Note: the PDK is modified. The flow below ran on ASAP7 with modified .lib files, in which the cells' delays, pin capacitances and power were randomly rescaled. The results are therefore not those of the original ASAP7. The other PDK files (.lef, .gds, wire RC) are unchanged.

## src/rtl/branch_outcome_predictor_pkg.sv

```systemverilog
// Shared encodings and helpers for the sail core branch outcome predictor.
// 2-bit saturating counter states; the MSB alone decides taken/not-taken.
package branch_outcome_predictor_pkg;

  localparam logic [1:0] kSAIL_BP_SNT = 2'b00;
  localparam logic [1:0] kSAIL_BP_WNT = 2'b01;
  localparam logic [1:0] kSAIL_BP_WT  = 2'b10;
  localparam logic [1:0] kSAIL_BP_ST  = 2'b11;

  localparam logic [1:0] kSAIL_BP_RESET = kSAIL_BP_WNT;

  function automatic logic bp_predict_taken(input logic [1:0] cnt);
    return cnt[1];
  endfunction

endpackage

```

## src/rtl/branch_outcome_predictor_sat_counter2.sv

```systemverilog
// Next-state logic for one 2-bit saturating counter: step toward the
// observed outcome, holding at the strong states.
module sat_counter2
  import branch_outcome_predictor_pkg::*;
(
  input  logic [1:0] cnt_i,
  input  logic       taken_i,
  output logic [1:0] cnt_o
);

  always_comb begin
    cnt_o = cnt_i;
    if (taken_i) begin
      unique case (cnt_i)
        kSAIL_BP_SNT: cnt_o = kSAIL_BP_WNT;
        kSAIL_BP_WNT: cnt_o = kSAIL_BP_WT;
        kSAIL_BP_WT:  cnt_o = kSAIL_BP_ST;
        kSAIL_BP_ST:  cnt_o = kSAIL_BP_ST;
        default:      cnt_o = cnt_i;
      endcase
    end else begin
      unique case (cnt_i)
        kSAIL_BP_SNT: cnt_o = kSAIL_BP_SNT;
        kSAIL_BP_WNT: cnt_o = kSAIL_BP_SNT;
        kSAIL_BP_WT:  cnt_o = kSAIL_BP_WNT;
        kSAIL_BP_ST:  cnt_o = kSAIL_BP_WT;
        default:      cnt_o = cnt_i;
      endcase
    end
  end

endmodule

```

## src/rtl/branch_outcome_predictor.sv

```systemverilog
// PC-indexed 2-bit counter branch predictor with target adder, execute-stage
// training, mispredict flag and free-running branch/mispredict statistics.
module branch_outcome_predictor
  import branch_outcome_predictor_pkg::*;
#(
  parameter int IDX_BITS = 4
) (
  input  logic        clk,
  input  logic        rst_n,
  input  logic        pred_valid,
  input  logic [31:0] pred_pc,
  input  logic [31:0] pred_offset,
  output logic        prediction,
  output logic [31:0] branch_addr,
  input  logic        res_valid,
  input  logic [31:0] res_pc,
  input  logic        res_taken,
  input  logic        res_predicted,
  output logic        mispredict,
  output logic [31:0] branch_count,
  output logic [31:0] mispredict_count
);

  localparam int DEPTH = 1 << IDX_BITS;

  // Kept in flops rather than RAM so a single reset cycle clears every entry.
  logic [1:0] table_q [DEPTH];
  logic [1:0] table_d [DEPTH];

  logic [IDX_BITS-1:0] pred_idx;
  logic [IDX_BITS-1:0] res_idx;
  logic [1:0]          upd_cur;
  logic [1:0]          upd_next;

  logic [31:0] branch_count_q;
  logic [31:0] branch_count_d;
  logic [31:0] mispredict_count_q;
  logic [31:0] mispredict_count_d;

  assign pred_idx = pred_pc[IDX_BITS+1:2];
  assign res_idx  = res_pc[IDX_BITS+1:2];

  // Lookup reads registered state only, so a same-cycle update is not seen.
  assign prediction  = pred_valid & bp_predict_taken(table_q[pred_idx]);
  assign branch_addr = pred_pc + pred_offset;
  assign mispredict  = res_valid & (res_taken ^ res_predicted);

  assign upd_cur = table_q[res_idx];

  sat_counter2 u_sat_counter2 (
    .cnt_i   (upd_cur),
    .taken_i (res_taken),
    .cnt_o   (upd_next)
  );

  for (genvar gi = 0; gi < DEPTH; gi++) begin : g_entry
    assign table_d[gi] = (res_valid && (res_idx == IDX_BITS'(gi))) ? upd_next : table_q[gi];
  end

  always_comb begin
    branch_count_d     = branch_count_q;
    mispredict_count_d = mispredict_count_q;
    if (res_valid) begin
      branch_count_d = branch_count_q + 32'd1;
    end
    if (mispredict) begin
      mispredict_count_d = mispredict_count_q + 32'd1;
    end
  end

  always_ff @(posedge clk) begin
    if (!rst_n) begin
      for (int i = 0; i < DEPTH; i++) begin
        table_q[i] <= kSAIL_BP_RESET;
      end
      branch_count_q     <= '0;
      mispredict_count_q <= '0;
    end else begin
      for (int i = 0; i < DEPTH; i++) begin
        table_q[i] <= table_d[i];
      end
      branch_count_q     <= branch_count_d;
      mispredict_count_q <= mispredict_count_d;
    end
  end

  assign branch_count     = branch_count_q;
  assign mispredict_count = mispredict_count_q;

  // Only the index bits of each PC are used; the rest are intentionally ignored.
  logic unused_pc_bits;
  assign unused_pc_bits = ^{pred_pc[31:IDX_BITS+2], pred_pc[1:0],
                            res_pc[31:IDX_BITS+2], res_pc[1:0]};

endmodule

```

## config.mk

```make
export PLATFORM = asap7
export DESIGN_NAME = branch_outcome_predictor
export DESIGN_NICKNAME = d
export VERILOG_FILES = /design/src/rtl/branch_outcome_predictor_pkg.sv /design/src/rtl/branch_outcome_predictor_sat_counter2.sv /design/src/rtl/branch_outcome_predictor.sv
export SDC_FILE = /design/constraint.sdc
export NUM_CORES = 1
export LEC_CHECK = 0
export ABC_AREA = 0
export BC_NLDM_LIB_FILES = /design/modified/asap7sc7p5t_AO_RVT_FF_nldm_211120.lib /design/modified/asap7sc7p5t_INVBUF_RVT_FF_nldm_220122.lib /design/modified/asap7sc7p5t_OA_RVT_FF_nldm_211120.lib /design/modified/asap7sc7p5t_SIMPLE_RVT_FF_nldm_211120.lib /design/modified/asap7sc7p5t_SEQ_RVT_FF_nldm_220123.lib
export BUFFER_PORTS_ARGS = -buffer_cell BUFx4_ASAP7_75t_R
export CAP_MARGIN = 15
export CORE_MARGIN = 1
export CORE_UTILIZATION = 42
export CORNER = BC
export DETAILED_ROUTE_END_ITERATION = 10
export GPL_TIMING_DRIVEN = 0
export PLACE_DENSITY = 0.66
export REMOVE_ABC_BUFFERS = 1
export SLEW_MARGIN = 30
export SYNTH_ARGS = -nofsm -noshare
export SYNTH_HDL_FRONTEND = slang
export SYNTH_SLANG_ARGS = --single-unit
```

## constraint.sdc

```tcl
# times in ps, capacitances in fF
create_clock -name clk -period 400 [get_ports clk]
set_clock_uncertainty 15 [all_clocks]
set_input_delay 80 -clock clk [delete_from_list [all_inputs] [get_ports clk]]
set_output_delay 80 -clock clk [all_outputs]
set_load 2 [all_outputs]
```

## asap7_excerpts/config.mk

```make
# Excerpt of asap7/config.mk
# A value set with ?= is a default, which the design's own settings replace.
export DONT_USE_CELLS          = *x1p*_ASAP7* *xp*_ASAP7*
export DONT_USE_CELLS          += SDF* ICG*
export IO_PLACER_H             ?= M4
export IO_PLACER_V             ?= M5
export MIN_ROUTING_LAYER       ?= M2
export MIN_CLK_ROUTING_LAYER   ?= M4
export MAX_ROUTING_LAYER       ?= M7
```

## asap7_excerpts/tech.lef

```lef
# Excerpt of asap7/lef/asap7_tech_1x_201209.lef
LAYER M1
  TYPE ROUTING ;
  DIRECTION VERTICAL ;
  PITCH 0.036 ;
  WIDTH 0.018 ;
END M1
LAYER M2
  TYPE ROUTING ;
  DIRECTION HORIZONTAL ;
  WIDTH 0.018 ;
  PITCH 0.045 0.036 ;
END M2
LAYER M3
  TYPE ROUTING ;
  DIRECTION VERTICAL ;
  PITCH 0.036 ;
  WIDTH 0.018 ;
END M3
LAYER M4
  TYPE ROUTING ;
  DIRECTION HORIZONTAL ;
  PITCH 0.048 ;
  WIDTH 0.024 ;
END M4
LAYER M5
  TYPE ROUTING ;
  DIRECTION VERTICAL ;
  PITCH 0.048 ;
  WIDTH 0.024 ;
END M5
LAYER M6
  TYPE ROUTING ;
  DIRECTION HORIZONTAL ;
  PITCH 0.064 ;
  WIDTH 0.032 ;
END M6
LAYER M7
  TYPE ROUTING ;
  DIRECTION VERTICAL ;
  PITCH 0.064 ;
  WIDTH 0.032 ;
  TYPE ROUTING ;
  DIRECTION VERTICAL ;
END M7
# Excerpt of asap7/lef/asap7sc7p5t_28_R_1x_220121a.lef
SITE asap7sc7p5t
  CLASS CORE ;
  SIZE 0.054 BY 0.270 ;
END asap7sc7p5t
```

## asap7_excerpts/setRC.tcl

```tcl
# Excerpt of asap7/setRC.tcl
# Resistance in kohm and capacitance in fF, per um of wire. Final timing uses extracted values instead.
set_layer_rc -layer M2 -resistance 4.62311E-02 -capacitance 1.84542E-01
set_layer_rc -layer M3 -resistance 3.63251E-02 -capacitance 1.53955E-01
set_layer_rc -layer M4 -resistance 2.03083E-02 -capacitance 1.89434E-01
set_layer_rc -layer M5 -resistance 1.93005E-02 -capacitance 1.71593E-01
set_layer_rc -layer M6 -resistance 1.18619E-02 -capacitance 1.76146E-01
set_layer_rc -layer M7 -resistance 1.25311E-02 -capacitance 1.47030E-01
set_wire_rc -signal -resistance 3.23151E-02 -capacitance 1.73323E-01
set_wire_rc -clock -resistance 5.13971E-02 -capacitance 1.44549E-01
```

## asap7_excerpts/modified/cells.lib

```liberty
/* modified .lib: these are not the original PDK's values */
/* Excerpt of the modified library that the flow read. Cells: for some kinds of gate, the type with
   the most instances after synthesis of the first run. It also covers part of the worst setup path
   after synthesis of the first run. Some of that path's arcs have their delay table, with only the
   index points near the path's slews and loads. Further tables are examples, with their first few
   index points only. All files have the units and conditions of the first. Other cells, attributes
   and tables are omitted. */
/* /design/modified/asap7sc7p5t_AO_RVT_FF_nldm_211120.lib (modified) */
library (asap7sc7p5t_AO_RVT_FF_nldm_211120) {
  delay_model : table_lookup;
  capacitive_load_unit (1,ff);
  leakage_power_unit : "1pW";
  time_unit : "1ps";
  voltage_unit : "1V";
  nom_voltage : 0.77;
  lu_table_template (delay_template_7x7_x1) {
    variable_1 : input_net_transition;
    variable_2 : total_output_net_capacitance;
  }
  cell (AO21x1_ASAP7_75t_R) {
    area : 0.08748;
    leakage_power () {
      value : 129.584;
    }
    pin (Y) {
      direction : output;
      function : "(A1 * A2) + (B)";
      timing () {
        related_pin : "A1";
        timing_sense : positive_unate;
        timing_type : combinational;
        cell_rise (delay_template_7x7_x1) {
          index_1 ("5, 10");
          index_2 ("0.72, 1.44, 2.88");
          values ( \
            "8.85996, 10.4944, 13.422", \
            "9.49082, 11.128, 14.0517" \
          );
        }
      }
    }
    pin (A1) {
      direction : input;
      capacitance : 0.496006;
    }
    pin (A2) {
      direction : input;
      capacitance : 0.507338;
    }
    pin (B) {
      direction : input;
      capacitance : 0.50757;
    }
  }
}
/* /design/modified/asap7sc7p5t_INVBUF_RVT_FF_nldm_220122.lib (modified) */
library (asap7sc7p5t_INVBUF_RVT_FF_nldm_211120) {
  lu_table_template (delay_template_7x7_x1) {
    variable_1 : input_net_transition;
    variable_2 : total_output_net_capacitance;
  }
  cell (BUFx2_ASAP7_75t_R) {
    area : 0.0729;
    leakage_power () {
      value : 100.025;
    }
    pin (Y) {
      direction : output;
      function : "A";
      timing () {
        related_pin : "A";
        timing_sense : positive_unate;
        timing_type : combinational;
        cell_rise (delay_template_7x7_x1) {
          index_1 ("5, 10");
          index_2 ("2.88, 5.76");
          values ( \
            "19.3866, 24.636", \
            "21.3528, 26.6054" \
          );
        }
      }
    }
    pin (A) {
      direction : input;
      capacitance : 0.513567;
    }
  }
  cell (INVx1_ASAP7_75t_R) {
    area : 0.04374;
    leakage_power () {
      value : 41.0964;
    }
    pin (Y) {
      direction : output;
      function : "!A";
      timing () {
        related_pin : "A";
        timing_sense : negative_unate;
        timing_type : combinational;
        cell_rise (delay_template_7x7_x1) {
          index_1 ("5, 10");
          index_2 ("0.72, 1.44");
          values ( \
            "5.14806, 7.10554", \
            "6.61307, 8.77241" \
          );
        }
      }
    }
    pin (A) {
      direction : input;
      capacitance : 0.594833;
    }
  }
}
/* /design/modified/asap7sc7p5t_OA_RVT_FF_nldm_211120.lib (modified) */
library (asap7sc7p5t_OA_RVT_FF_nldm_211120) {
  lu_table_template (delay_template_7x7_x1) {
    variable_1 : input_net_transition;
    variable_2 : total_output_net_capacitance;
  }
  cell (OA211x2_ASAP7_75t_R) {
    area : 0.11664;
    leakage_power () {
      value : 161.509;
    }
    pin (Y) {
      direction : output;
      function : "(A1 * B * C) + (A2 * B * C)";
      timing () {
        related_pin : "A2";
        timing_sense : positive_unate;
        timing_type : combinational;
        cell_fall (delay_template_7x7_x1) {
          index_1 ("5, 10");
          index_2 ("1.44, 2.88");
          values ( \
            "16.919, 19.0449", \
            "17.9037, 20.0211" \
          );
        }
      }
    }
    pin (A1) {
      direction : input;
      capacitance : 0.432933;
    }
    pin (A2) {
      direction : input;
      capacitance : 0.456335;
    }
    pin (B) {
      direction : input;
      capacitance : 0.349614;
    }
    pin (C) {
      direction : input;
      capacitance : 0.357809;
    }
  }
}
/* /design/modified/asap7sc7p5t_SIMPLE_RVT_FF_nldm_211120.lib (modified) */
library (asap7sc7p5t_SIMPLE_RVT_FF_nldm_250407) {
  lu_table_template (delay_template_7x7) {
    variable_1 : input_net_transition;
    variable_2 : total_output_net_capacitance;
  }
  power_lut_template (power_template_7x7) {
    variable_1 : input_transition_time;
    variable_2 : total_output_net_capacitance;
  }
  cell (AND2x2_ASAP7_75t_R) {
    area : 0.08748;
    cell_leakage_power : 123.376;
    leakage_power () {
      value : 123.376;
    }
    pin (Y) {
      direction : output;
      function : "(A * B)";
      timing () {
        related_pin : "B";
        timing_sense : positive_unate;
        timing_type : combinational;
        cell_fall (delay_template_7x7) {
          index_1 ("5, 10");
          index_2 ("1.44, 2.88, 5.76");
          values ( \
            "9.61129, 11.1591, 13.7952", \
            "10.7443, 12.2923, 14.9308" \
          );
        }
      }
      internal_power () {
        related_pin : "B";
        rise_power (power_template_7x7) {
          index_1 ("5, 10");
          index_2 ("1.44, 2.88, 5.76");
          values ( \
            "0.773815, 0.799656, 0.824527", \
            "0.762114, 0.784701, 0.81209" \
          );
        }
      }
    }
    pin (A) {
      direction : input;
      capacitance : 0.480698;
    }
    pin (B) {
      direction : input;
      capacitance : 0.490459;
    }
  }
  cell (MAJx2_ASAP7_75t_R) {
    area : 0.13122;
    cell_leakage_power : 148.269;
    leakage_power () {
      value : 148.269;
    }
    pin (Y) {
      direction : output;
      function : "(A * B) + (A * C) + (B * C)";
      timing () {
        related_pin : "A";
        timing_sense : positive_unate;
        timing_type : combinational;
        cell_rise (delay_template_7x7) {
          index_1 ("5, 10, 20");
          index_2 ("1.44, 2.88");
          values ( \
            "14.9038, 17.2096", \
            "16.1991, 18.5013", \
            "18.7614, 21.0568" \
          );
        }
      }
    }
    pin (A) {
      direction : input;
      capacitance : 0.600681;
    }
    pin (B) {
      direction : input;
      capacitance : 1.13814;
    }
    pin (C) {
      direction : input;
      capacitance : 0.980125;
    }
  }
  cell (NAND2x1_ASAP7_75t_R) {
    area : 0.08748;
    cell_leakage_power : 58.4182;
    leakage_power () {
      value : 58.4182;
    }
    pin (Y) {
      direction : output;
      function : "(!A) + (!B)";
      timing () {
        related_pin : "A";
        timing_sense : negative_unate;
        timing_type : combinational;
        cell_rise (delay_template_7x7) {
          index_1 ("5, 10");
          index_2 ("0.72, 1.44, 2.88");
          values ( \
            "8.29779, 10.4402, 14.6048", \
            "10.0516, 12.2068, 16.3997" \
          );
        }
      }
    }
    pin (A) {
      direction : input;
      capacitance : 0.755286;
    }
    pin (B) {
      direction : input;
      capacitance : 0.756385;
    }
  }
  cell (NOR2x1_ASAP7_75t_R) {
    area : 0.08748;
    cell_leakage_power : 63.7633;
    leakage_power () {
      value : 63.7633;
    }
    pin (Y) {
      direction : output;
      function : "(!A * !B)";
      timing () {
        related_pin : "A";
        timing_sense : negative_unate;
        timing_type : combinational;
        cell_rise (delay_template_7x7) {
          index_1 ("5, 10");
          index_2 ("0.72, 1.44, 2.88");
          values ( \
            "8.23732, 10.5307, 15.0163", \
            "9.71692, 12.0835, 16.5916" \
          );
        }
      }
    }
    pin (A) {
      direction : input;
      capacitance : 0.871552;
    }
    pin (B) {
      direction : input;
      capacitance : 0.883352;
    }
  }
  cell (OR3x1_ASAP7_75t_R) {
    area : 0.08748;
    cell_leakage_power : 110.666;
    leakage_power () {
      value : 110.666;
    }
    pin (Y) {
      direction : output;
      function : "(A) + (B) + (C)";
    }
    pin (A) {
      direction : input;
      capacitance : 0.568715;
    }
    pin (B) {
      direction : input;
      capacitance : 0.533473;
    }
    pin (C) {
      direction : input;
      capacitance : 0.562253;
    }
  }
  cell (OR5x1_ASAP7_75t_R) {
    area : 0.11664;
    pin (Y) {
      direction : output;
      function : "(A) + (B) + (C) + (D) + (E)";
      timing () {
        related_pin : "A";
        timing_sense : positive_unate;
        timing_type : combinational;
        cell_fall (delay_template_7x7) {
          index_1 ("5, 10");
          index_2 ("1.44, 2.88");
          values ( \
            "30.2399, 35.8093", \
            "31.3222, 36.8849" \
          );
        }
      }
    }
    pin (A) {
      direction : input;
      capacitance : 0.493586;
    }
    pin (B) {
      direction : input;
      capacitance : 0.454556;
    }
    pin (C) {
      direction : input;
      capacitance : 0.452812;
    }
    pin (D) {
      direction : input;
      capacitance : 0.453166;
    }
    pin (E) {
      direction : input;
      capacitance : 0.488635;
    }
  }
  cell (XNOR2x2_ASAP7_75t_R) {
    area : 0.16038;
    cell_leakage_power : 192.956;
    leakage_power () {
      value : 192.956;
    }
    pin (Y) {
      direction : output;
      function : "(A * B) + (!A * !B)";
      internal_power () {
        related_pin : "B";
        rise_power (power_template_7x7) {
          index_1 ("5, 10, 20");
          index_2 ("1.44, 2.88");
          values ( \
            "1.0122, 1.02817", \
            "1.00253, 1.01754", \
            "0.996664, 1.01198" \
          );
        }
      }
    }
    pin (A) {
      direction : input;
      capacitance : 0.746746;
    }
    pin (B) {
      direction : input;
      capacitance : 0.699895;
    }
  }
  cell (XOR2x2_ASAP7_75t_R) {
    area : 0.16038;
    pin (Y) {
      direction : output;
      function : "(A * !B) + (!A * B)";
      timing () {
        related_pin : "A";
        timing_sense : non_unate;
        timing_type : combinational;
        cell_fall (delay_template_7x7) {
          index_1 ("10, 20, 40");
          index_2 ("1.44, 2.88, 5.76");
          values ( \
            "16.6334, 18.7452, 22.2181", \
            "19.246, 21.3466, 24.8171", \
            "23.6659, 25.8314, 29.3587" \
          );
        }
      }
    }
    pin (A) {
      direction : input;
      capacitance : 0.68712;
    }
    pin (B) {
      direction : input;
      capacitance : 0.746401;
    }
  }
}
/* /design/modified/asap7sc7p5t_SEQ_RVT_FF_nldm_220123.lib (modified) */
library (asap7sc7p5t_SEQ_RVT_FF_nldm_220123) {
  lu_table_template (delay_template_7x7) {
    variable_1 : input_net_transition;
    variable_2 : total_output_net_capacitance;
  }
  power_lut_template (passive_power_template_7x1) {
    variable_1 : input_transition_time;
  }
  cell (DFFHQNx1_ASAP7_75t_R) {
    area : 0.2916;
    leakage_power () {
      value : 221.526;
    }
    pin (QN) {
      direction : output;
      function : "IQN";
      timing () {
        related_pin : "CLK";
        timing_sense : non_unate;
        timing_type : rising_edge;
        cell_rise (delay_template_7x7) {
          index_1 ("5, 10, 20");
          index_2 ("0.72, 1.44, 2.88");
          values ( \
            "44.5565, 48.9538, 56.1434", \
            "46.6327, 50.9775, 58.1753", \
            "50.017, 54.417, 61.6053" \
          );
        }
      }
    }
    pin (CLK) {
      direction : input;
      capacitance : 0.51679;
      internal_power () {
        when : "(!D * !QN)";
        fall_power (passive_power_template_7x1) {
          index_1 ("5, 10, 20");
          values ( \
            "0.540154, 0.535794, 0.531913" \
          );
        }
      }
    }
    pin (D) {
      direction : input;
      capacitance : 0.615136;
    }
    ff (IQN,IQNN) {
      clocked_on : "CLK";
      next_state : "!D";
    }
  }
}
```

# results with the modified .lib
# Cells and area after synthesis of the first run, for the excerpt's cell types
[synth_cell_usage] cell_type="INVx1" count=119 total_area_um2=5.205
[synth_cell_usage] cell_type="DFFHQNx1" count=96 total_area_um2=27.994
[synth_cell_usage] cell_type="AND2x2" count=96 total_area_um2=8.398
[synth_cell_usage] cell_type="AO21x1" count=65 total_area_um2=5.686
[synth_cell_usage] cell_type="NAND2x1" count=58 total_area_um2=5.074
[synth_cell_usage] cell_type="XNOR2x2" count=49 total_area_um2=7.859
[synth_cell_usage] cell_type="OA211x2" count=46 total_area_um2=5.365
[synth_cell_usage] cell_type="XOR2x2" count=42 total_area_um2=6.736
[synth_cell_usage] cell_type="OR3x1" count=42 total_area_um2=3.674
[synth_cell_usage] cell_type="BUFx2" count=33 total_area_um2=2.406
[synth_cell_usage] cell_type="MAJx2" count=27 total_area_um2=3.543
[synth_cell_usage] cell_type="OR5x1" count=10 total_area_um2=1.166
[synth_cell_usage] cell_type="NOR2x1" count=10 total_area_um2=0.875
[synth_cell_usage] cell_type="types not in the excerpt (31)" count=223 total_area_um2=25.515
[synth_cell_usage] cell_type="total" count=916 total_area_um2=109.496

# Cell delays on the worst setup path before layout of the first run
# OpenSTA, ideal clock, no wires.
[synth_path_start] path_kind="input-to-output" port_arrival_ps=80.0
[synth_path_arcs] cell_type="BUFx2" pins="A -> Y" edges="rise -> rise" in_slew_ps=0.0 output_load_fF=5.12 arc_delay_ps=21.5 out_arrival_ps=101.5
[synth_path_arcs] cell_type="XOR2x2" pins="A -> Y" edges="rise -> fall" in_slew_ps=23.2 output_load_fF=2.11 arc_delay_ps=20.9 out_arrival_ps=122.4
[synth_path_arcs] cell_type="AND2x2" pins="B -> Y" edges="fall -> fall" in_slew_ps=8.5 output_load_fF=0.34 arc_delay_ps=9.2 out_arrival_ps=131.7
[synth_path_arcs] cell_type="OA211x2" pins="B -> Y" edges="fall -> fall" in_slew_ps=3.2 output_load_fF=0.95 arc_delay_ps=18.3 out_arrival_ps=149.9
[synth_path_arcs] cell_type="OA211x2" pins="A2 -> Y" edges="fall -> fall" in_slew_ps=7.6 output_load_fF=1.30 arc_delay_ps=17.2 out_arrival_ps=167.2
[synth_path_arcs] cell_type="OA211x2" pins="A1 -> Y" edges="fall -> fall" in_slew_ps=8.3 output_load_fF=3.23 arc_delay_ps=20.0 out_arrival_ps=187.2
[synth_path_arcs] cell_type="OA21x2" pins="A1 -> Y" edges="fall -> fall" in_slew_ps=12.0 output_load_fF=0.49 arc_delay_ps=12.8 out_arrival_ps=200.0
[synth_path_arcs] cell_type="OR5x1" pins="A -> Y" edges="fall -> fall" in_slew_ps=4.4 output_load_fF=2.00 arc_delay_ps=32.3 out_arrival_ps=232.3
[synth_path_end] arrival_time_ps=232.3 required_time_ps=305.0 slack_ps=72.7

# results with the modified .lib
==> results of run 1 <==
==> state kept, by name, summed over array words and instances, names as in the netlist <==
signal            cells
mispredict_count     32
table_q              32
branch_count         32
==> synth_stat cells (20+ instances only) <==
| cell | instances | area, um2 |
|---|---|---|
| AND2x2 | 96 | 8.40 |
| AND3x1 | 65 | 5.69 |
| AO21x1 | 65 | 5.69 |
| BUFx2 | 33 | 2.41 |
| DFFHQNx1 | 96 | 28.0 |
| INVx1 | 119 | 5.21 |
| MAJx2 | 27 | 3.54 |
| NAND2x1 | 58 | 5.07 |
| OA211x2 | 46 | 5.37 |
| OAI21x1 | 20 | 2.33 |
| OR2x2 | 28 | 2.45 |
| OR3x1 | 42 | 3.67 |
| XNOR2x2 | 49 | 7.86 |
| XOR2x2 | 42 | 6.74 |
==> path summary, 6_finish.rpt <==
kind | endpoint | cells past startpoint | from
worst min register to register | table_q[2][0] | 2 | table_q[2][0]
worst max-delay path | branch_addr[24] | 11 | pred_pc[0]
worst max register to register | mispredict_count[25] | 7 | mispredict_count[1]
worst min-delay path | branch_count[1] | 3 | res_valid
==> per-stage QoR <==
stage / cell area (um2) / power (uW) / worst slack, ps / util
after detailed placement: 128 / 605 / 18.9 / 0.499
after global placement: 128 / 605 / 19.6 / 0.499
after floorplan: 107 / 498 / 74.9 / -
after global routing: 130 / 820 / 12.9 / 0.508
after CTS: 130 / 798 / 18.8 / 0.508
final: 130 / 794 / 19.1 / 0.508
==> power breakdown <==
group | switching, uW | internal, uW | total (uW)
sequential | 2.58 | 270 | 273
clock | 139 | 62.8 | 202
combinational | 133 | 187 | 320
total | 275 | 520 | 794
==> cells by family (layout without fill, tap and decap cells) <==
family,count (synthesis),in the layout
xor gates and xnor gates,96,96
DFF,96,96
buffers and inverters,154,307
and+or+nand+nor,344,344
AOI/OAI and AO/OA,198,198
adders and majority gates,28,28
==> critical path: cells and delay by family <==
kind                     cells  cell delay, ps
adder cells (fa/ha/maj)      2              36
buffers and inverters        3              58
AO/OA/AOI/OAI                4              70
AND/OR/NAND/NOR              2              40
==> layout make-up <==
class,count,area [um2]
Clock buffer,9,0.919
Clock inverter,7,1.56
Multi-Input combinational cell,666,73.7
Sequential cell,96,28.0
Timing Repair Buffer,171,17.5
Tap cell,118,3.44
Inverter,120,5.26
Fill cell,1414,126
==> layer usage <==
layer / vias to the layer above / share of wire / wire length, um
M7: - / 0 / 0
M6: 0 / 0 / 0
M5: 0 / 0.049 / 114
M4: 111 / 0.080 / 187
M3: 373 / 0.47 / 1100
M2: 4433 / 0.40 / 939
M1: 3423 / - / -
==> metrics.yaml, run 1 <==
outcome:
  status: "finished, final reports clean"
route:
  drt_iter0_drc: 160
  viasPerCell: 7.03
  totalWireLength_mm: 2.34
  vias: 8340
  drc: 0
  dr.pass1.iters: 4
  wl_per_cell_um: 1.97
  ant_nets: 0
global_route:
  gr-max-usage-layer: "M2"
  grt_max_degree: 98
  grtUsageTotal: 0.0844
  m4_usage: 0.0220
  m3_usage: 0.168
  grt_pass1_vias: 7736
  gr-usage-m2: 0.192
  grt-ovfl-total: 0
  grt_pass1_wl_mm: 3.66
clock_network:
  cts_hold_buffers: 0
  clock_sinks: 96
  clockBufferDepth: 2
  cts_root_buf: "BUFx4"
  cts_inserted_buffers: 9
  post-cts-setup-buffers: 0
  clkLatencyLatePin_ps: 64
  ctsResizeCount: 0
  clk_pin_slew_ps: 28
  cts_tree: "done"
  cts-htree-levels: 3
sta:
  min_period_ps: 381
  tightest_slew_ps: 168
  rsz0062_at_grt: "no"
  fin_crit_sh: 0.952
  drv_slew: 0
  slew-limit-headroom: 0.474
  tns_ps: 0
  fmax_mhz: 2630
  final_hold_viol_count: 0
  hold_slack_ps: 28.1
  setup_viol: 0
floorplanning:
  core-area_um2: 256
  dieHeight_um: 18.1
  ioPinCount: 200
  dieArea_um2: 329
  initial_core_util: 0.427
  die-width_um: 18.1
  rows: 59
job:
  max_cap_viol_count: 0
synthesis:
  ys.flop_type: "DFFHQNx1"
  ys_warn_count: 1
  async_flop_share: 0
  synth-seq-area-share: 0.256
  syn_avg_cell_area_um2: 0.120
  synth_fa_ha_area_frac: 0.0342
  synth_area_um2: 109
  synth-xor-area-share: 0.141
  synth-compound-area-share: 0.213
  ys_ff_latch: 96
  syn_inst: 916
  ys_types: 44
  yosys.area_share.simple: 0.285
  synth_comb_area_leader: "simple AND/OR/NAND/NOR gates"
final_layout:
  syn_to_final_growth_pct: 19.0
  nets: 1167
  layout_common_cells: "BUFx4, INVx1, AND2x2, DFFHQNx1"
  final_common_cell: "BUFx4"
  drive_gt1_frac: 0.473
  diodes: 0
  final_cells: 1187
critical_path:
  crit_top_cell: "OA211x2"
  critical_path_class: "in2out"
  crit_required_ps: 305
  crit_path_max_fanout: 4
  crit_chain: "BUFx4 > AND2x2 > FAx1 > INVx1 > MAJx2 > OA211x2 > OA211x2 > OA211x2 > OA21x2 > OR5x1 > BUFx4"
  critPathArrivalTime_ps: 286
  critPathSlowestCell: "OR5x1"
  timing.reg2reg.setup_slack_ps: 95
  slowest_delay_ps: 28
  start_kind: "input port"
  critPathCaptureType: "output pin"
power:
  power_leakage_uw: 0.121
  power_density_nw_per_um2: 6100
  ir_worst_vdd_v: 0.00201
place:
  hpwl_mm: 1.87
  io_buffer_count: 171
  dp.cells: 1171
  gp_congestion: 0.561
worst_hold_path:
  hold_path_class: "in2reg"
Power figures use the tool's default switching activity.
==> run 2: changes to the inputs <==
Settings changed: BUFFER_PORTS_ARGS -buffer_cell BUFx4_ASAP7_75t_R to unset, DONT_BUFFER_PORTS set to 1, PLACE_DENSITY 0.66 to unset.
# results with the modified .lib
==> run 2 against run 1 <==
First-iteration DRC count is 48% higher. Via count is 6.1% lower. Total power is 7.3% lower. Non-clock buffer count is 161 lower. Critical path depth is 2 lower. Maximum frequency is 13% higher. Global-route usage is 0.23 points higher. Count of clock-buffer cells in the layout is 1 higher. Routed wire length is 4.1% higher. Core utilization is 6.5 points lower. Register-to-register slack worse by 9 ps. Critical endpoint unchanged.
==> metrics.yaml, run 2 (synthesized netlist as in run 1, its figures left out) <==
global_route:
  grt_pass1_vias: 7141  # -7.7%
  grt_pass1_wl_mm: 3.66  # about the same
  grtUsageTotal: 0.0867  # +0.00229
  grt_max_degree: 52  # -47%
  grt-ovfl-total: 0  # unchanged
sta:
  hold_slack_ps: 9.04  # -19.1 ps
  min_period_ps: 338  # -42.4 ps
  final_hold_viol_count: 0  # unchanged
  rsz0062_at_grt: "no"
  layout_setup_ws_ps: 61.5  # +42.4 ps
  fin_crit_sh: 0.846  # -0.106
  tightest_slew_ps: 163  # -5.38 ps
  drv_slew: 0  # unchanged
  tns_ps: 0  # unchanged
  setup_viol: 0  # unchanged
  fmax_mhz: 2950  # +13%
  slew-limit-headroom: 0.491  # +0.0168
clock_network:
  cts_tree: "done"
  clock_sinks: 96  # unchanged
  cts_root_buf: "BUFx4"
  clkLatencyLatePin_ps: 67  # +3 ps
  clockBufferDepth: 2  # unchanged
  cts-htree-levels: 3  # unchanged
  clk_pin_slew_ps: 29  # +2 ps
  cts_inserted_buffers: 9  # unchanged
  ctsResizeCount: 0  # unchanged
power:
  ir_worst_vdd_v: 0.00187  # -7.1%
  power_leakage_uw: 0.105  # -14%
  power_density_nw_per_um2: 6470  # +6.2%
floorplanning:
  initial_core_util: 0.427  # unchanged
  die-width_um: 18.1  # unchanged
  ioPinCount: 200  # unchanged
  core-area_um2: 256  # unchanged
  rows: 59  # unchanged
  dieHeight_um: 18.1  # unchanged
  dieArea_um2: 329  # unchanged
route:
  drt_iter0_drc: 236  # +48%
  wirelength_m2_um: 941  # +0.21%
  dr.pass1.iters: 4  # unchanged
  m4_length_um: 245  # +31%
  wl_per_cell_um: 2.37  # +20%
  viasPerCell: 7.63  # +8.6%
  vias: 7832  # -6.1%
  drc: 0  # unchanged
  ant_nets: 0  # unchanged
  m3_length_mm: 1.13  # +2.7%
  totalWireLength_mm: 2.43  # +4.1%
critical_path:
  crit_end: "branch_addr[24]"
  crit_required_ps: 305  # about the same
  critPathCaptureType: "output pin"
  rr_worst_depth: 7  # unchanged
  start_kind: "input port"
  reg2reg_to: "branch_count[30]"
  timing.reg2reg.setup_slack_ps: 86  # -9 ps
  critPathArrivalTime_ps: 244  # -42 ps
  r2r_start: "branch_count[19]"
  crit_path_max_fanout: 4  # unchanged
  critical_path_class: "in2out"
  critPathLaunch: "pred_pc[0]"
place:
  hpwl_mm: 1.82  # -2.6%
  post-place-ws_ps: 61.5  # +42.6 ps
  io_buffer_count: 0  # -100%
  dp.cells: 1000  # -15%
  gp_congestion: 0.541  # -3.6%
final_layout:
  final_util: 0.443  # -0.0649
  syn_to_final_growth_pct: 3.82
  drive_gt1_frac: 0.380  # -0.0934
  layout_common_cells: "INVx1, AND2x2, DFFHQNx1"
  nets: 1006  # -14%
  diodes: 0  # unchanged
  final_cells: 1026  # -14%
  final_common_cell: "INVx1"
worst_hold_path:
  hold_path_class: "in2reg"
  hold_depth: 2  # -1
  worstHoldStart: "rst_n"
job:
  max_cap_viol_count: 0  # unchanged
outcome:
  status: "finished, final reports clean"
-- run 2: per-layer routing --
metal / GRT usage / vias up / share of wire
M1: - / 3102 / -
M3: 0.172 / 405 / 0.46
M4: 0.0336 / 105 / 0.10
M2: 0.193 / 4218 / 0.39
M6: 0 / 0 / 0
M5: 0.0249 / 2 / 0.049
M7: 0 / - / 0
-- run 2: per-stage QoR --
step / area (um2) / power, uW
final: 114 / 736
after CTS: 114 / 741
after detailed placement: 110 / 522
after global routing: 114 / 761
after floorplan: 107 / 498
after global placement: 110 / 522
-- run 2: worst min-delay path by stage --
| stage | endpoint |
|---|---|
| floorplan | table_q[0][0] |
| global placement | table_q[4][0] |
| detailed placement | table_q[4][0] |
| CTS | table_q[1][1] |
| global route | table_q[1][1] |
| finish | table_q[1][1] |
-- run 2: final cells by class --
type,count,area [um2]
clock buffer,10,1.04
clock inverter,6,1.53
fill,1308,143
inverter,120,5.26
multi-input combinational,666,73.7
sequential,96,28.0
tap,118,3.44
timing repair buffer,10,0.729
-- run 2: what timing repair did --
item	in CTS	in global routing
setup endpoints to repair	0	0
setup buffers	0	0
hold buffers	10	0
hold endpoints to repair	51	0
-- run 2: power breakdown --
| group | internal (uW) | switching [uW] | leakage [uW] |
|---|---|---|---|
| sequential | 270 | 2.69 | 0.0223 |
| clock | 71.5 | 146 | 0.00178 |
| combinational | 137 | 108 | 0.0804 |
-- run 2: critical path, cell delays in order --
cell,delay (ps)
AND2x2,9
FAx1,17
INVx1,10
MAJx2,19
OA211x2,17
OA211x2,18
OA211x2,21
OA21x2,13
OR5x1,36
